`src/rtl/vga_timing_pkg.sv`:
```
// Shared constants for the VGA raster timing generator: coordinate width and
// the standard display mode tables (800x600@60 and 640x480@60).
package vga_timing_pkg;

  localparam int COORD_W   = 11;
  localparam int COORD_MAX = 2047;

  // 800x600@60, 40 MHz pixel clock, positive syncs
  localparam int SVGA_H_VISIBLE   = 800;
  localparam int SVGA_H_FP        = 40;
  localparam int SVGA_H_SYNC      = 128;
  localparam int SVGA_H_BP        = 88;
  localparam int SVGA_V_VISIBLE   = 600;
  localparam int SVGA_V_FP        = 1;
  localparam int SVGA_V_SYNC      = 4;
  localparam int SVGA_V_BP        = 23;
  localparam bit SVGA_H_SYNC_POL  = 1'b1;
  localparam bit SVGA_V_SYNC_POL  = 1'b1;

  // 640x480@60, 25.175 MHz pixel clock, negative syncs
  localparam int VGA_H_VISIBLE    = 640;
  localparam int VGA_H_FP         = 16;
  localparam int VGA_H_SYNC       = 96;
  localparam int VGA_H_BP         = 48;
  localparam int VGA_V_VISIBLE    = 480;
  localparam int VGA_V_FP         = 10;
  localparam int VGA_V_SYNC       = 2;
  localparam int VGA_V_BP         = 33;
  localparam bit VGA_H_SYNC_POL   = 1'b0;
  localparam bit VGA_V_SYNC_POL   = 1'b0;

  function automatic int axis_total(input int visible, input int fp,
                                    input int sync, input int bp);
    return visible + fp + sync + bp;
  endfunction

endpackage

```
`src/rtl/vga_timing_if.sv`:
```
// Raster position and sync/strobe bundle from vga_timing to the connector
// and to downstream fetch logic (vga_frame).
interface vga_timing_if;
  import vga_timing_pkg::*;

  logic [COORD_W-1:0] vga_h;
  logic [COORD_W-1:0] vga_v;
  logic               hsync;
  logic               vsync;
  logic               active;
  logic               line_start;
  logic               frame_start;

  modport master (
    output vga_h, vga_v, hsync, vsync, active, line_start, frame_start
  );

  modport slave (
    input  vga_h, vga_v, hsync, vsync, active, line_start, frame_start
  );

endinterface

```
`src/rtl/vga_axis_counter.sv`:
```
// One raster axis: position counter with wrap, sync window and visible flag.
// sync is registered from the next count; in_visible describes the next count.
module vga_axis_counter
  import vga_timing_pkg::*;
#(
  parameter int VISIBLE = 800,
  parameter int FP      = 40,
  parameter int SYNC    = 128,
  parameter int BP      = 88,
  parameter bit POL     = 1'b1
) (
  input  logic               clk,
  input  logic               reset,
  input  logic               advance,
  output logic [COORD_W-1:0] count,
  output logic               wrap,
  output logic               sync,
  output logic               in_visible
);

  localparam int TOTAL = axis_total(VISIBLE, FP, SYNC, BP);

  localparam logic [COORD_W-1:0] LAST       = COORD_W'(TOTAL - 1);
  localparam logic [COORD_W-1:0] ZERO       = {COORD_W{1'b0}};
  localparam logic [COORD_W-1:0] ONE        = {{(COORD_W-1){1'b0}}, 1'b1};
  localparam logic [COORD_W-1:0] VIS_END    = COORD_W'(VISIBLE);
  localparam logic [COORD_W-1:0] SYNC_FIRST = COORD_W'(VISIBLE + FP);
  localparam logic [COORD_W-1:0] SYNC_LAST  = COORD_W'(VISIBLE + FP + SYNC - 1);

  if (TOTAL > COORD_MAX) begin : g_total_check
    $error("vga_axis_counter: axis total %0d exceeds %0d", TOTAL, COORD_MAX);
  end

  logic [COORD_W-1:0] count_r;
  logic               sync_r;
  logic [COORD_W-1:0] next_count_s;
  logic               wrap_s;
  logic               next_sync_s;
  logic               in_visible_s;

  // Next position: step on advance, wrap from the last position back to zero
  always_comb begin
    next_count_s = count_r;
    wrap_s       = 1'b0;
    if (advance) begin
      if (count_r == LAST) begin
        next_count_s = ZERO;
        wrap_s       = 1'b1;
      end else begin
        next_count_s = count_r + ONE;
      end
    end else begin
      next_count_s = count_r;
    end
  end

  // Window decode on the next position so flags line up with the count
  always_comb begin
    next_sync_s  = ~POL;
    in_visible_s = 1'b0;
    if ((next_count_s >= SYNC_FIRST) && (next_count_s <= SYNC_LAST)) begin
      next_sync_s = POL;
    end else begin
      next_sync_s = ~POL;
    end
    if (next_count_s < VIS_END) begin
      in_visible_s = 1'b1;
    end else begin
      in_visible_s = 1'b0;
    end
  end

  // Position and sync registers; reset parks on the last blanking position
  always_ff @(posedge clk) begin
    if (reset) begin
      count_r <= LAST;
      sync_r  <= ~POL;
    end else begin
      count_r <= next_count_s;
      sync_r  <= next_sync_s;
    end
  end

  assign count      = count_r;
  assign wrap       = wrap_s;
  assign sync       = sync_r;
  assign in_visible = in_visible_s;

endmodule

```
`src/rtl/vga_timing.sv`:
```
// VGA raster timing generator: position counters, syncs, active video and
// line/frame strobes. Optional pixel clock-enable under VGA_TIMING_CE_EN.
module vga_timing
  import vga_timing_pkg::*;
#(
  parameter int H_VISIBLE  = SVGA_H_VISIBLE,
  parameter int H_FP       = SVGA_H_FP,
  parameter int H_SYNC     = SVGA_H_SYNC,
  parameter int H_BP       = SVGA_H_BP,
  parameter int V_VISIBLE  = SVGA_V_VISIBLE,
  parameter int V_FP       = SVGA_V_FP,
  parameter int V_SYNC     = SVGA_V_SYNC,
  parameter int V_BP       = SVGA_V_BP,
  parameter bit H_SYNC_POL = SVGA_H_SYNC_POL,
  parameter bit V_SYNC_POL = SVGA_V_SYNC_POL
) (
  input  logic            clk,
  input  logic            reset,
`ifdef VGA_TIMING_CE_EN
  input  logic            pix_ce,
`endif
  vga_timing_if.master    vga
);

  logic               ce_s;
  logic [COORD_W-1:0] h_count_s;
  logic [COORD_W-1:0] v_count_s;
  logic               h_wrap_s;
  logic               v_wrap_s;
  logic               h_sync_s;
  logic               v_sync_s;
  logic               h_visible_s;
  logic               v_visible_s;
  logic               active_r;
  logic               line_start_r;
  logic               frame_start_r;

`ifdef VGA_TIMING_CE_EN
  assign ce_s = pix_ce;
`else
  assign ce_s = 1'b1;
`endif

  vga_axis_counter #(
    .VISIBLE (H_VISIBLE),
    .FP      (H_FP),
    .SYNC    (H_SYNC),
    .BP      (H_BP),
    .POL     (H_SYNC_POL)
  ) u_h_axis (
    .clk        (clk),
    .reset      (reset),
    .advance    (ce_s),
    .count      (h_count_s),
    .wrap       (h_wrap_s),
    .sync       (h_sync_s),
    .in_visible (h_visible_s)
  );

  // The vertical axis only moves on a horizontal wrap, so vsync edges fall on vga_h==0
  vga_axis_counter #(
    .VISIBLE (V_VISIBLE),
    .FP      (V_FP),
    .SYNC    (V_SYNC),
    .BP      (V_BP),
    .POL     (V_SYNC_POL)
  ) u_v_axis (
    .clk        (clk),
    .reset      (reset),
    .advance    (h_wrap_s),
    .count      (v_count_s),
    .wrap       (v_wrap_s),
    .sync       (v_sync_s),
    .in_visible (v_visible_s)
  );

  // Strobes and active video; a wrap means the next position is column/row zero
  always_ff @(posedge clk) begin
    if (reset) begin
      active_r      <= 1'b0;
      line_start_r  <= 1'b0;
      frame_start_r <= 1'b0;
    end else if (ce_s) begin
      active_r      <= h_visible_s & v_visible_s;
      line_start_r  <= h_wrap_s;
      frame_start_r <= h_wrap_s & v_wrap_s;
    end else begin
      active_r      <= active_r;
      line_start_r  <= line_start_r;
      frame_start_r <= frame_start_r;
    end
  end

  assign vga.vga_h       = h_count_s;
  assign vga.vga_v       = v_count_s;
  assign vga.hsync       = h_sync_s;
  assign vga.vsync       = v_sync_s;
  assign vga.active      = active_r;
  assign vga.line_start  = line_start_r;
  assign vga.frame_start = frame_start_r;

endmodule

```
`src/flat_wrapper.sv`:
```
// flat-port wrapper written by rule: the top's interface ports become plain ports
module vga_timing_flat import vga_timing_pkg::*;
#(
  parameter int H_VISIBLE  = SVGA_H_VISIBLE,
  parameter int H_FP       = SVGA_H_FP,
  parameter int H_SYNC     = SVGA_H_SYNC,
  parameter int H_BP       = SVGA_H_BP,
  parameter int V_VISIBLE  = SVGA_V_VISIBLE,
  parameter int V_FP       = SVGA_V_FP,
  parameter int V_SYNC     = SVGA_V_SYNC,
  parameter int V_BP       = SVGA_V_BP,
  parameter bit H_SYNC_POL = SVGA_H_SYNC_POL,
  parameter bit V_SYNC_POL = SVGA_V_SYNC_POL
)
  (clk, reset, vga_vga_h, vga_vga_v, vga_hsync, vga_vsync, vga_active, vga_line_start, vga_frame_start);
  vga_timing_if vga_i ();
  input  logic clk;
  input  logic reset;
  output wire logic [$bits(vga_i.vga_h)-1:0] vga_vga_h;
  output wire logic [$bits(vga_i.vga_v)-1:0] vga_vga_v;
  output wire logic [$bits(vga_i.hsync)-1:0] vga_hsync;
  output wire logic [$bits(vga_i.vsync)-1:0] vga_vsync;
  output wire logic [$bits(vga_i.active)-1:0] vga_active;
  output wire logic [$bits(vga_i.line_start)-1:0] vga_line_start;
  output wire logic [$bits(vga_i.frame_start)-1:0] vga_frame_start;
  assign vga_vga_h = vga_i.vga_h;
  assign vga_vga_v = vga_i.vga_v;
  assign vga_hsync = vga_i.hsync;
  assign vga_vsync = vga_i.vsync;
  assign vga_active = vga_i.active;
  assign vga_line_start = vga_i.line_start;
  assign vga_frame_start = vga_i.frame_start;
  vga_timing #(.H_VISIBLE(H_VISIBLE), .H_FP(H_FP), .H_SYNC(H_SYNC), .H_BP(H_BP), .V_VISIBLE(V_VISIBLE), .V_FP(V_FP), .V_SYNC(V_SYNC), .V_BP(V_BP), .H_SYNC_POL(H_SYNC_POL), .V_SYNC_POL(V_SYNC_POL)) u_core (.clk(clk), .reset(reset), .vga(vga_i));
endmodule
```
`config.mk`:
```
export PLATFORM = asap7
export DESIGN_NAME = vga_timing_flat
export DESIGN_NICKNAME = d
export VERILOG_FILES = /design/src/rtl/vga_timing_pkg.sv /design/src/rtl/vga_timing_if.sv /design/src/rtl/vga_axis_counter.sv /design/src/rtl/vga_timing.sv /design/src/flat_wrapper.sv
export SDC_FILE = /design/constraint.sdc
export NUM_CORES = 1
export LEC_CHECK = 0
export BUFFER_PORTS_ARGS = -buffer_cell BUFx2_ASAP7_75t_R
export CAP_MARGIN = 20
export CORE_MARGIN = 0.5
export CORE_UTILIZATION = 40
export CORNER = BC
export DETAILED_ROUTE_END_ITERATION = 12
export HOLD_SLACK_MARGIN = 6.0
export PLACE_DENSITY = 0.7
export SLEW_MARGIN = 20
export SYNTH_ARGS = -nofsm -noshare
export SYNTH_HDL_FRONTEND = slang
export SYNTH_HIERARCHICAL = 1
export SYNTH_MINIMUM_KEEP_SIZE = 0
export SYNTH_SLANG_ARGS = --single-unit
```
`constraint.sdc`:
```
# times in ps, capacitances in fF
create_clock -name clk -period 380 [get_ports clk]
set_clock_uncertainty 15 [all_clocks]
set_input_delay 38 -clock clk [delete_from_list [all_inputs] [get_ports clk]]
set_output_delay 38 -clock clk [all_outputs]
set_load 1 [all_outputs]
```
Word level (Yosys, flattened, before mapping)
Index checks and enable logic that the tools add are counted.

Register bits after elaboration: 27. Memory bits (read-only): 0. Latch bits: 0. Word-level logic and storage cells: 31. RAM bits: 0. Memories kept: 0. Input bits: 2.

$add $sub $neg: 2. Equality and inequality tests: 2. Mux-type cells: 10. Order comparisons: 6. Div/mod/pow operators: 0. Multipliers: 0. Shift operators: 0. Bitwise operators: 2. Reduce and logical (&&, ||, !) cells: 2.

Operator list (count): $mux 11 (3); $add 11x1->11 const B (2); $ge 11x10->1 const B (2); $le 11x10->1 const B (2); $lt 11x10->1 const B (2); $eq 11x10->1 const B (1); $eq 11x11->1 const B (1); $mux 1 (7); $and 1x1->1 (2); $logic_and 1x1->1 (2).

Depth between registers and ports, before layout
Gate-level depths: netlist (run 1).

Depth after elaboration: 6. Depth in mapped cells: 13. Depth with buffers taken out: 11.

Modules after synthesis
Netlist (run 1), hierarchy kept.

By module, submodules not included: vga_axis_counter at u_core.u_v_axis (sequential area each 3.499 um^2, times used 1, area each 12.233 um^2, cells an instance 96); vga_axis_counter at u_core.u_h_axis (sequential area each 3.499 um^2, times used 1, area each 10.629 um^2, cells an instance 84); vga_timing (sequential area each 0.875 um^2, times used 1, area each 1.385 um^2, cells an instance 11).

Least setup slack after synthesis (run 1)
No wires, ideal clock.

Path kind: register -> register. Start point: reg u_core.u_h_axis.count_r[6] (netlist: u_core/u_h_axis/count[6]). End point: reg u_core.active_r (netlist: u_core/vga.active). Slack: 71.9 ps. Arrival time: 277.9 ps. Stages on the path, launching flop included: 11. Library setup time: 15.2 ps. Path through: DFFHQNx1 -> AND4x2 -> AND3x1 -> AND2x2 -> BUFx6f -> AND4x2 -> AND4x2 -> XNOR2x2 -> AOI21x1 -> AND2x2 -> AND3x2.

Cells in the longest elaborated chain, start to end: 6. Elaborated cells between the ends (all ways): 10.

Ends and longest elaborated chain: start, declared (RTL line vga_axis_counter.sv:34) `logic [COORD_W-1:0] count_r;`; start signal, assigned (RTL line vga_axis_counter.sv:79) `count_r <= next_count_s;`; $eq 11x11->1 (RTL line vga_axis_counter.sv:46) `if (count_r == LAST) begin`; $mux 1 (RTL line vga_axis_counter.sv:46); named net u_core.h_wrap_s (RTL line vga_timing.sv:28) `logic h_wrap_s;`; $mux 11 (RTL line vga_axis_counter.sv:45) `if (advance) begin`; $lt 11x10->1 (RTL line vga_axis_counter.sv:66) `if (next_count_s < VIS_END) begin`; $mux 1 (RTL line vga_axis_counter.sv:66); named net u_core.v_visible_s (RTL line vga_timing.sv:33) `logic v_visible_s;`; $and 1x1->1 (RTL line vga_timing.sv:84) `active_r <= h_visible_s & v_visible_s;`; end signal, assigned (RTL line vga_timing.sv:84); end signal, assigned (RTL line vga_timing.sv:88) `active_r <= active_r;`; end, declared (RTL line vga_timing.sv:34) `logic active_r;`.

The timed path passes the listed nets, and every way through them passes these cells. A chain may end at the register's enable or synchronous reset.

Worst setup path in the final report (run 1)
Same ends and word-level chain as after synthesis.

==> metrics.cfg, run 1 <==
[synthesis]
ys_seq_area_frac=0.325
synth_cell_types=42
synth_flop_cell=DFFHQNx1
synth-simple-area-share=0.325
synth_top_area_frac=0.325
synthAdderAreaFrac=0
synth.avg_cell_area_um2=0.127
netlist_area_um2=24.2
synth-compound-area-share=0.173
synth_comb_area_leader=simple AND/OR/NAND/NOR gates
synthTopCellsByArea=DFFHQNx1 32%, AO21x1 4.7%, XNOR2x2 4.6%, INVx1 4.3%, BUFx6f 4.2%
synth_nets=193
synth_common_cells=27 x DFFHQNx1, 24 x INVx1, 13 x AO21x1
async_flop_share=0
yosysTopAreaCell=DFFHQNx1
ys_seq_elements=27
yosysWarningCount=35
synth-xor-area-share=0.0595
yosysMostFrequentCell=DFFHQNx1
syn_inst=191

[sta]
clock.fmax_mhz=3150
worst_pin_slew_ps=64.5
fin_crit_sh=0.834
setup_viol=0
relSlewSlack=0.798
period_needed_ps=317
finalHoldViolations=0
rsz0062_at_grt=false
setup_tns_ps=0
slew_viol_final=0

[drt]
via_per_inst=6.20
final_antenna_net_count=0
drc=0
wl_per_cell_um=1.47
highest_layer=M5
wl_m3_um=191
initialDrtViolationCount=20
wirelength_um=401
dr.pass1.iters=2
wl_m2_um=169
vias=1686
m4WireLength_um=23

[cells_and_area]
nets=219
final_cells=272
drive_above_1_share=0.426
diodes=0
areaGrowthSynthToFinish_pct=12.0

[pwr]
total_power_w=0.000298
total_leakage_power_nw=18.5
vdd_drop_max_mv=2.03
power_density_mw_per_mm2=11000

[grt]
grt_max_degree=15
track_usage=0.0637
grt_pass1_wl_um=643
overflow=0
grt_pass1_vias=1515

[setup_path]
crit_fanout=10
arrival_ps=333
critPathKind=flop to flop
crit_path_start_kind=flop
cp-end-kind=flop
cp.required_ps=395

[clocking]
htree_levels=1
root_buffer=BUFx2
cts.clk_slew.worst_paths_ps=34
cts_inserted_buffers=3
clk_latency_ps=38
cts_tree=done
cts_num_sinks=27
clock_path_buffers=2
ctsResizeCount=0

[floorplan]
dieArea_um2=77.2
die_h_um=8.79
num_rows=28
pin_count=29
core_um2=58.4
die_x_um=8.79
start_util=0.415

[place]
gp_congestion=0.517
dp_hpwl_um=307
dp_cells=267
io_buffers=28

[hold_path]
hp-class=input port to flop

[run]
maxCapViolations=0

[outcome]
outcome=completed

[worst max-delay path, stage by stage, from the launching register on]
cell and delay, ps:
DFFHQNx1 57, AND4x2 33, AND3x1 23, AND2x2 30, AND4x2 37, AND4x2 33
XNOR2x2 30, AOI21x1 12, AND2x2 16, AND3x2 19
[sequential cells by signal, summed over array words and instances (netlist names)]
| signal | cells |
|---|---|
| u_core/u_h_axis/sync | 1 |
| u_core/u_h_axis/count | 11 |
| u_core/vga.active | 1 |
| u_core/u_v_axis/count | 11 |
| u_core/vga.frame_start | 1 |
| u_core/vga.line_start | 1 |
| u_core/u_v_axis/sync | 1 |
[report_power, final]
part	switching (W)	internal, W
clock	0.0000328	0.0000142
sequential	0.0000156	0.000125
combinational	0.0000522	0.0000578
[kinds of logic (layout without fill, tap and decap cells)]
group / count (synthesis) / after routing
flops: 27 / 27
compound gates: 34 / 34
xor+xnor: 9 / 9
buf+inv: 41 / 66
simple gates: 79 / 79
other cells: 1 / 1
[per-stage QoR]
step	cell area [um2]	setup slack [ps]	hold slack (ps)	utilization
final	27.1	63.0	17.8	0.465
after global routing	27.1	53.5	17.4	0.465
after CTS	27.1	63.6	6.44	0.464
after detailed placement	26.8	64.1	38.2	0.459
after global placement	26.8	67.0	37.3	0.459
after floorplan	24.2	71.9	19.3	-
[routing by layer]
layer / vias to the layer above / global-route usage
M1: 698 / -
M4: 21 / 0.0129
M3: 75 / 0.118
M2: 892 / 0.153
M7: - / 0
M6: 0 / 0
M5: 0 / 0.0275
[layout make-up]
type	instances	area, um2
fillers	332	31.2
multi-input cells	122	13.5
flip-flops and latches	27	7.87
repair buffers	29	2.11
inverters	33	1.66
well taps	56	1.63
clock buffers	4	0.292
tie cells	1	0.0437
[final timing paths]
path	from	to	slack, ps	cells past startpoint
worst max-delay path	u_core/u_h_axis/count[6]	u_core/vga.active	63	9
worst min-delay path	reset	u_core/u_v_axis/sync	18	3
worst max register to register	u_core/u_h_axis/count[6]	u_core/vga.active	63	9
worst min register to register	u_core/u_h_axis/count[9]	u_core/u_h_axis/count[9]	40	2
[timing repair]
action	CTS	global route
hold buffers	0	1
endpoints found under the setup margin	0	0
setup buffers	0	0
endpoints found under the hold margin	0	1
[placed cells by master, fill, tap and decap left out, types with 3 or more instances in the layout]
cell type  synthesis  layout
AND2x2            10      10
AND3x1            11      11
AND4x2             6       6
AO21x1            13      13
AOI21x1            3       3
BUFx2              0      33
DFFHQNx1          27      27
INVx1             24      24
INVx2              6       6
NAND2x1            8       8
NOR2x1             8       8
OAI21x1            7       7
OR2x2              7       7
OR3x1              4       4
OR4x1              3       3
OR4x2              4       4
OR5x1              5       5
XNOR2x2            7       7
No activity file was read; power rests on OpenSTA's default activity.
==> run 2: changes to the inputs <==
- PLACE_DENSITY: 0.7 -> 0.72
- clock period: 380 -> 260 ps (I/O delays scaled with it)
==> run 2 against run 1 <==
  * The run now ends with setup timing unresolved
  * Routed wire length increased by 9.7%
  * Maximum frequency rose by 17%
  * Largest cell class unchanged
  * Sequential power is 41% higher
  * Setup slack got worse by 74 ps
  * Register-to-register slack got worse by 74 ps
  * Total power up 65%
==> metrics.cfg, run 2 (synthesis gave the netlist of run 1 again) <==
[setup_path]
crit_path_start_kind=flop
crit_fanout=4  ; -6
cp.required_ps=272  ; -123 ps
r2r_cells=9  ; unchanged
crit_path_max_incr_delay_ps=46  ; -11 ps
path_common_cell=OR4x1
cp-endpoint=u_core/u_v_axis/sync
critPathKind=flop to flop
r2r-end=u_core/u_v_axis/sync
slowest_stage=DFFHQNx2
path_cells=AND4x2 > AND3x4 > AND2x4 > INVx4 > OR5x1 > OA31x2 > OR4x1 > OR4x1 > AOI221x1
worst-path-stages=9  ; unchanged
cp-end-kind=flop
arrival_ps=283  ; -50 ps
r2r-start=u_core/u_h_axis/count[7]
crit_buf_inv=1  ; +1
r2r_slack_ps=-11  ; -74 ps
critPathLaunch=u_core/u_h_axis/count[7]
crit_family=simple AND/OR/NAND/NOR gates

[sta]
fin_crit_sh=1.04  ; +0.207
rsz0062_at_grt=true
period_needed_ps=271  ; -46.3 ps
worst_pin_slew_ps=65.6  ; +1.13 ps
fin_ws_ps=-10.7  ; -73.7 ps
finalHoldViolations=0  ; unchanged
setup_viol=2  ; +2
slew_viol_final=0  ; unchanged
relSlewSlack=0.795  ; -0.00352
setup_tns_ps=-20.9  ; -20.9 ps
clock.fmax_mhz=3690  ; +17%

[floorplan]
die_h_um=8.79  ; unchanged
die_x_um=8.79  ; unchanged
num_rows=28  ; unchanged
pin_count=29  ; unchanged
core_um2=58.4  ; unchanged
dieArea_um2=77.2  ; unchanged
start_util=0.415  ; unchanged

[drt]
initialDrtViolationCount=11  ; -45%
final_antenna_net_count=0  ; unchanged
dr.pass1.iters=2  ; unchanged
wl_per_cell_um=1.46  ; -1.2%
via_per_inst=5.98  ; -3.6%
drc=0  ; unchanged
vias=1805  ; +7.1%
wirelength_um=440  ; +9.7%

[place]
dp_hpwl_um=346  ; +13%
dp_cells=295  ; +10%
gp_congestion=0.533  ; +3.1%
pre_cts_ws_ps=-14.5  ; -78.5 ps
io_buffers=28  ; unchanged

[cells_and_area]
fillCellCount=313  ; -5.7%
nets=249  ; +14%
final_cell_mix=33 x BUFx2, 29 x BUFx3, 25 x DFFHQNx1
final_util=0.516  ; +0.0509
layout_commonest_cell=BUFx2
drive_above_1_share=0.508  ; +0.0822
final_cells=302  ; +11%
areaGrowthSynthToFinish_pct=24.2
diodes=0  ; unchanged

[outcome]
violations=setup timing
outcome=complete, but fails checks

[clocking]
clk_latency_ps=39  ; about the same
cts_inserted_buffers=3  ; unchanged
clock_path_buffers=2  ; unchanged
cts.clk_slew.worst_paths_ps=35  ; about the same
root_buffer=BUFx2
cts_num_sinks=27  ; unchanged
cts_tree=done
htree_levels=1  ; unchanged

[pwr]
vdd_drop_max_mv=3.23  ; +59%
total_leakage_power_nw=22.2  ; +20%
power_density_mw_per_mm2=16300  ; +49%

[run]
maxCapViolations=0  ; unchanged

[grt]
overflow=0  ; unchanged
grt_pass1_vias=1669  ; +10%
grt_max_degree=16  ; +1
grt_pass1_wl_um=716  ; +11%
track_usage=0.0728  ; +0.00902

[hold_path]
hp-class=input port to flop

run 2: cell types whose count changed in the layout (fill, tap and decap cells not counted):
cell | before | now
AND3x4 | 0 | 1
AND2x4 | 1 | 2
DFFHQNx2 | 0 | 2
DFFHQNx1 | 27 | 25
BUFx12 | 0 | 1
AND3x1 | 11 | 10
AND2x2 | 10 | 9
BUFx3 | 0 | 29
run 2: timing repair:
item | 4_1_cts | 5_1_grt
pin swaps | 2 | 0
setup buffers | 1 | 0
endpoints found under the setup margin | 2 | 2
hold endpoints to repair | 12 | 0
gates resized for setup | 1 | 1
gates cloned | 0 | 0
hold buffers | 2 | 0
run 2: worst min path at each step:
stage / start / to / slack, ps / cells past startpoint
after floorplan: reset / u_core/u_v_axis/count[3] / 7 / 1
after global placement: reset / u_core/u_v_axis/count[3] / 37 / 2
after detailed placement: reset / u_core/u_v_axis/count[3] / 37 / 2
after CTS: reset / u_core/u_v_axis/sync / 7 / 3
after global routing: reset / u_core/u_v_axis/sync / 8 / 3
final: reset / u_core/u_v_axis/sync / 8 / 3
run 2: metrics by stage:
stage / hold WS, ps / power, W / cell area [um2]
3_3_place_gp: 37.2 / 0.000399 / 29.3
2_1_floorplan: 7.33 / 0.000359 / 24.3
6_report: 7.90 / 0.000492 / 30.1
5_1_grt: 7.75 / 0.000506 / 30.1
4_1_cts: 7.42 / 0.000491 / 30.0
3_5_place_dp: 37.5 / 0.000400 / 29.3
run 2: power breakdown:
| group | switching (W) | internal, W | total (W) | leakage, nW |
|---|---|---|---|---|
| Sequential | 0.0000159 | 0.000183 | 0.000199 | 4.14 |
| Combinational | 0.0000911 | 0.000110 | 0.000201 | 17.7 |
| Clock | 0.0000500 | 0.0000422 | 0.0000922 | 0.359 |
run 2: tightest hold or removal path, cell delays in order:
cell	delay, ps
BUFx2	10
BUFx2	23
AOI221x1	14
run 2: final cells by class:
type	count	area (um2)	share of cell area
multi-input combinational	122	13.7	0.455
clock buffer	4	0.452	0.0150
timing repair buffer	59	4.72	0.157
tie	1	0.0437	0.00145
tap	56	1.63	0.0542
inverter	33	1.66	0.0552
sequential	27	7.90	0.262
run 2: routing by layer:
layer	vias to the layer above	GRT usage	routed length, um
M1	758	-	-
M2	951	0.159	180
M3	74	0.147	215
M4	22	0.0161	25
M5	0	0.0303	18
M6	0	0	0
M7	-	0	0
==> run 3: changes to the inputs <==
- PLACE_DENSITY: 0.72 -> 0.7
- SETUP_SLACK_MARGIN: default -> 40.0
- clock period: 260 -> 335 ps (I/O delays scaled with it)
==> run 3 against run 2 <==
  * Largest power group is now sequential cells
  * Global-route usage is 0.49 points lower
  * Highest routed layer unchanged
  * Sequential cell count unchanged
  * The run now ends clean
  * Critical path depth unchanged
  * Sequential share of layout area is 1.5 points higher
  * Design area shrank 5.3%
  * First-iteration DRC count increased to 3.8 times the previous value
  * Via count shrank 3.0%
  * Combinational power is 31% lower
  * Hold slack improved by 4.3 ps
==> metrics.cfg, run 3 (synthesis gave the netlist of run 1 again) <==
[setup_path]
arrival_ps=299  ; +16 ps
critPathLaunch=u_core/u_h_axis/count[9]
r2r-start=u_core/u_h_axis/count[9]
crit_path_start_kind=flop
critPathKind=flop to flop
cp.required_ps=346  ; +74 ps
cp-end-kind=flop
crit_fanout=10  ; +6

[clocking]
cts_num_sinks=27  ; unchanged
cts.clk_slew.worst_paths_ps=36  ; about the same
cts_inserted_buffers=3  ; unchanged
clock_path_buffers=2  ; unchanged
clk_latency_ps=39  ; about the same
root_buffer=BUFx2
cts_tree=done
htree_levels=1  ; unchanged

[place]
dp_cells=271  ; -8.1%
io_buffers=28  ; unchanged
gp_congestion=0.497  ; -6.8%
pre_cts_ws_ps=24.5  ; +39.0 ps
dp_hpwl_um=319  ; -7.7%
postPlaceCellArea_um2=27.2  ; -7.2%

[drt]
wl_per_cell_um=1.46  ; +0.43%
dr.pass1.iters=2  ; unchanged
wl_m2_um=172  ; -4.4%
m4WireLength_um=29  ; +16%
initialDrtViolationCount=42  ; +31
vias=1750  ; -3.0%
via_per_inst=6.14  ; +2.7%
final_antenna_net_count=0  ; unchanged
wirelength_um=417  ; -5.2%
drc=0  ; unchanged
wl_m3_um=201  ; -6.5%

[cells_and_area]
drive_above_1_share=0.467  ; -0.0409
final_cells=285  ; -5.6%
diodes=0  ; unchanged
final_cell_mix=32 x BUFx2, 25 x DFFHQNx1, 24 x INVx1
areaGrowthSynthToFinish_pct=17.7
finish.instance_area_um2=28.5  ; -5.3%
layout_commonest_cell=BUFx2
nets=232  ; -6.8%

[sta]
finalHoldViolations=0  ; unchanged
setup_viol=0  ; -2
slew_viol_final=0  ; unchanged
clock.fmax_mhz=3470  ; -6.2%
period_needed_ps=289  ; +17.9 ps
rsz0062_at_grt=false
fin_crit_sh=0.861  ; -0.180
setup_tns_ps=0  ; +20.9 ps
fin_ws_ps=46.4  ; +57.1 ps
worst_pin_slew_ps=62.9  ; -2.77 ps
relSlewSlack=0.804  ; +0.00864

[pwr]
power_density_mw_per_mm2=12800  ; -22%
total_power_w=0.000364  ; -26%
total_leakage_power_nw=20.2  ; -9.1%
vdd_drop_max_mv=2.68  ; -17%

[floorplan]
core_um2=58.4  ; unchanged
pin_count=29  ; unchanged
num_rows=28  ; unchanged
die_x_um=8.79  ; unchanged
die_h_um=8.79  ; unchanged
dieArea_um2=77.2  ; unchanged
start_util=0.415  ; unchanged

[hold_path]
worstHoldStart=reset
hp-class=input port to flop

[run]
maxCapViolations=0  ; unchanged

[grt]
overflow=0  ; unchanged
grt_pass1_wl_um=677  ; -5.4%
grt_max_degree=16  ; unchanged
track_usage=0.0679  ; -0.00488
grt_pass1_vias=1564  ; -6.3%

[outcome]
outcome=completed

[run 3: changes by cell type in the layout (fill, tap and decap cells not counted)]
cell,delta
BUFx3,-16
AND3x1,+1
AND3x4,-1
BUFx2,-1
[run 3: power by group]
part / total (W) / leakage, nW / internal (W) / switching [W]
clock: 0.0000712 / 0.359 / 0.0000327 / 0.0000385
sequential: 0.000155 / 4.14 / 0.000142 / 0.0000132
combinational: 0.000138 / 15.7 / 0.0000723 / 0.0000658
[run 3: final timing paths]
path	to	slack, ps	depth (start not counted)
max	u_core/u_v_axis/sync	46	9
min	u_core/u_v_axis/count[3]	12	3
max reg2reg	u_core/u_v_axis/sync	46	9
min reg2reg	u_core/u_h_axis/count[10]	42	3
[run 3: layer usage]
metal / GRT usage / vias to the layer above / part of all wire
M1: - / 724 / -
M2: 0.162 / 928 / 0.41
M3: 0.128 / 79 / 0.48
M4: 0.0124 / 19 / 0.070
M5: 0.0281 / 0 / 0.036
M6: 0 / 0 / 0
M7: 0 / - / 0
[run 3: cell type report]
type	instances	area (um2)
clock buffers	4	0.452
fillers	313	29.8
inverters	33	1.66
multi-input cells	122	13.6
flip-flops and latches	27	7.90
well taps	56	1.63
tie cells	1	0.0437
repair buffers	42	3.25
[run 3: critical path: stages, from the launching register on]
cell and delay, ps:
DFFHQNx1 46, AND4x2 28, AND3x1 25, AND2x4 22, INVx4 7, OR5x1 37, OA31x2 21, OR4x1 29
OR4x1 30, AOI221x1 12
[run 3: repair_timing]
action	in CTS	in global routing
hold buffers	1	0
endpoints found under the setup margin	2	2
setup buffers	6	3
resized for setup	1	0
pin swaps	1	1
endpoints found under the hold margin	5	0
[run 3: per-stage QoR]
stage	hold slack (ps)	utilization
after floorplan	14.8	-
after global placement	39.9	0.465
after detailed placement	41.2	0.465
after CTS	11.8	0.484
after global routing	11.4	0.489
final	12.2	0.489
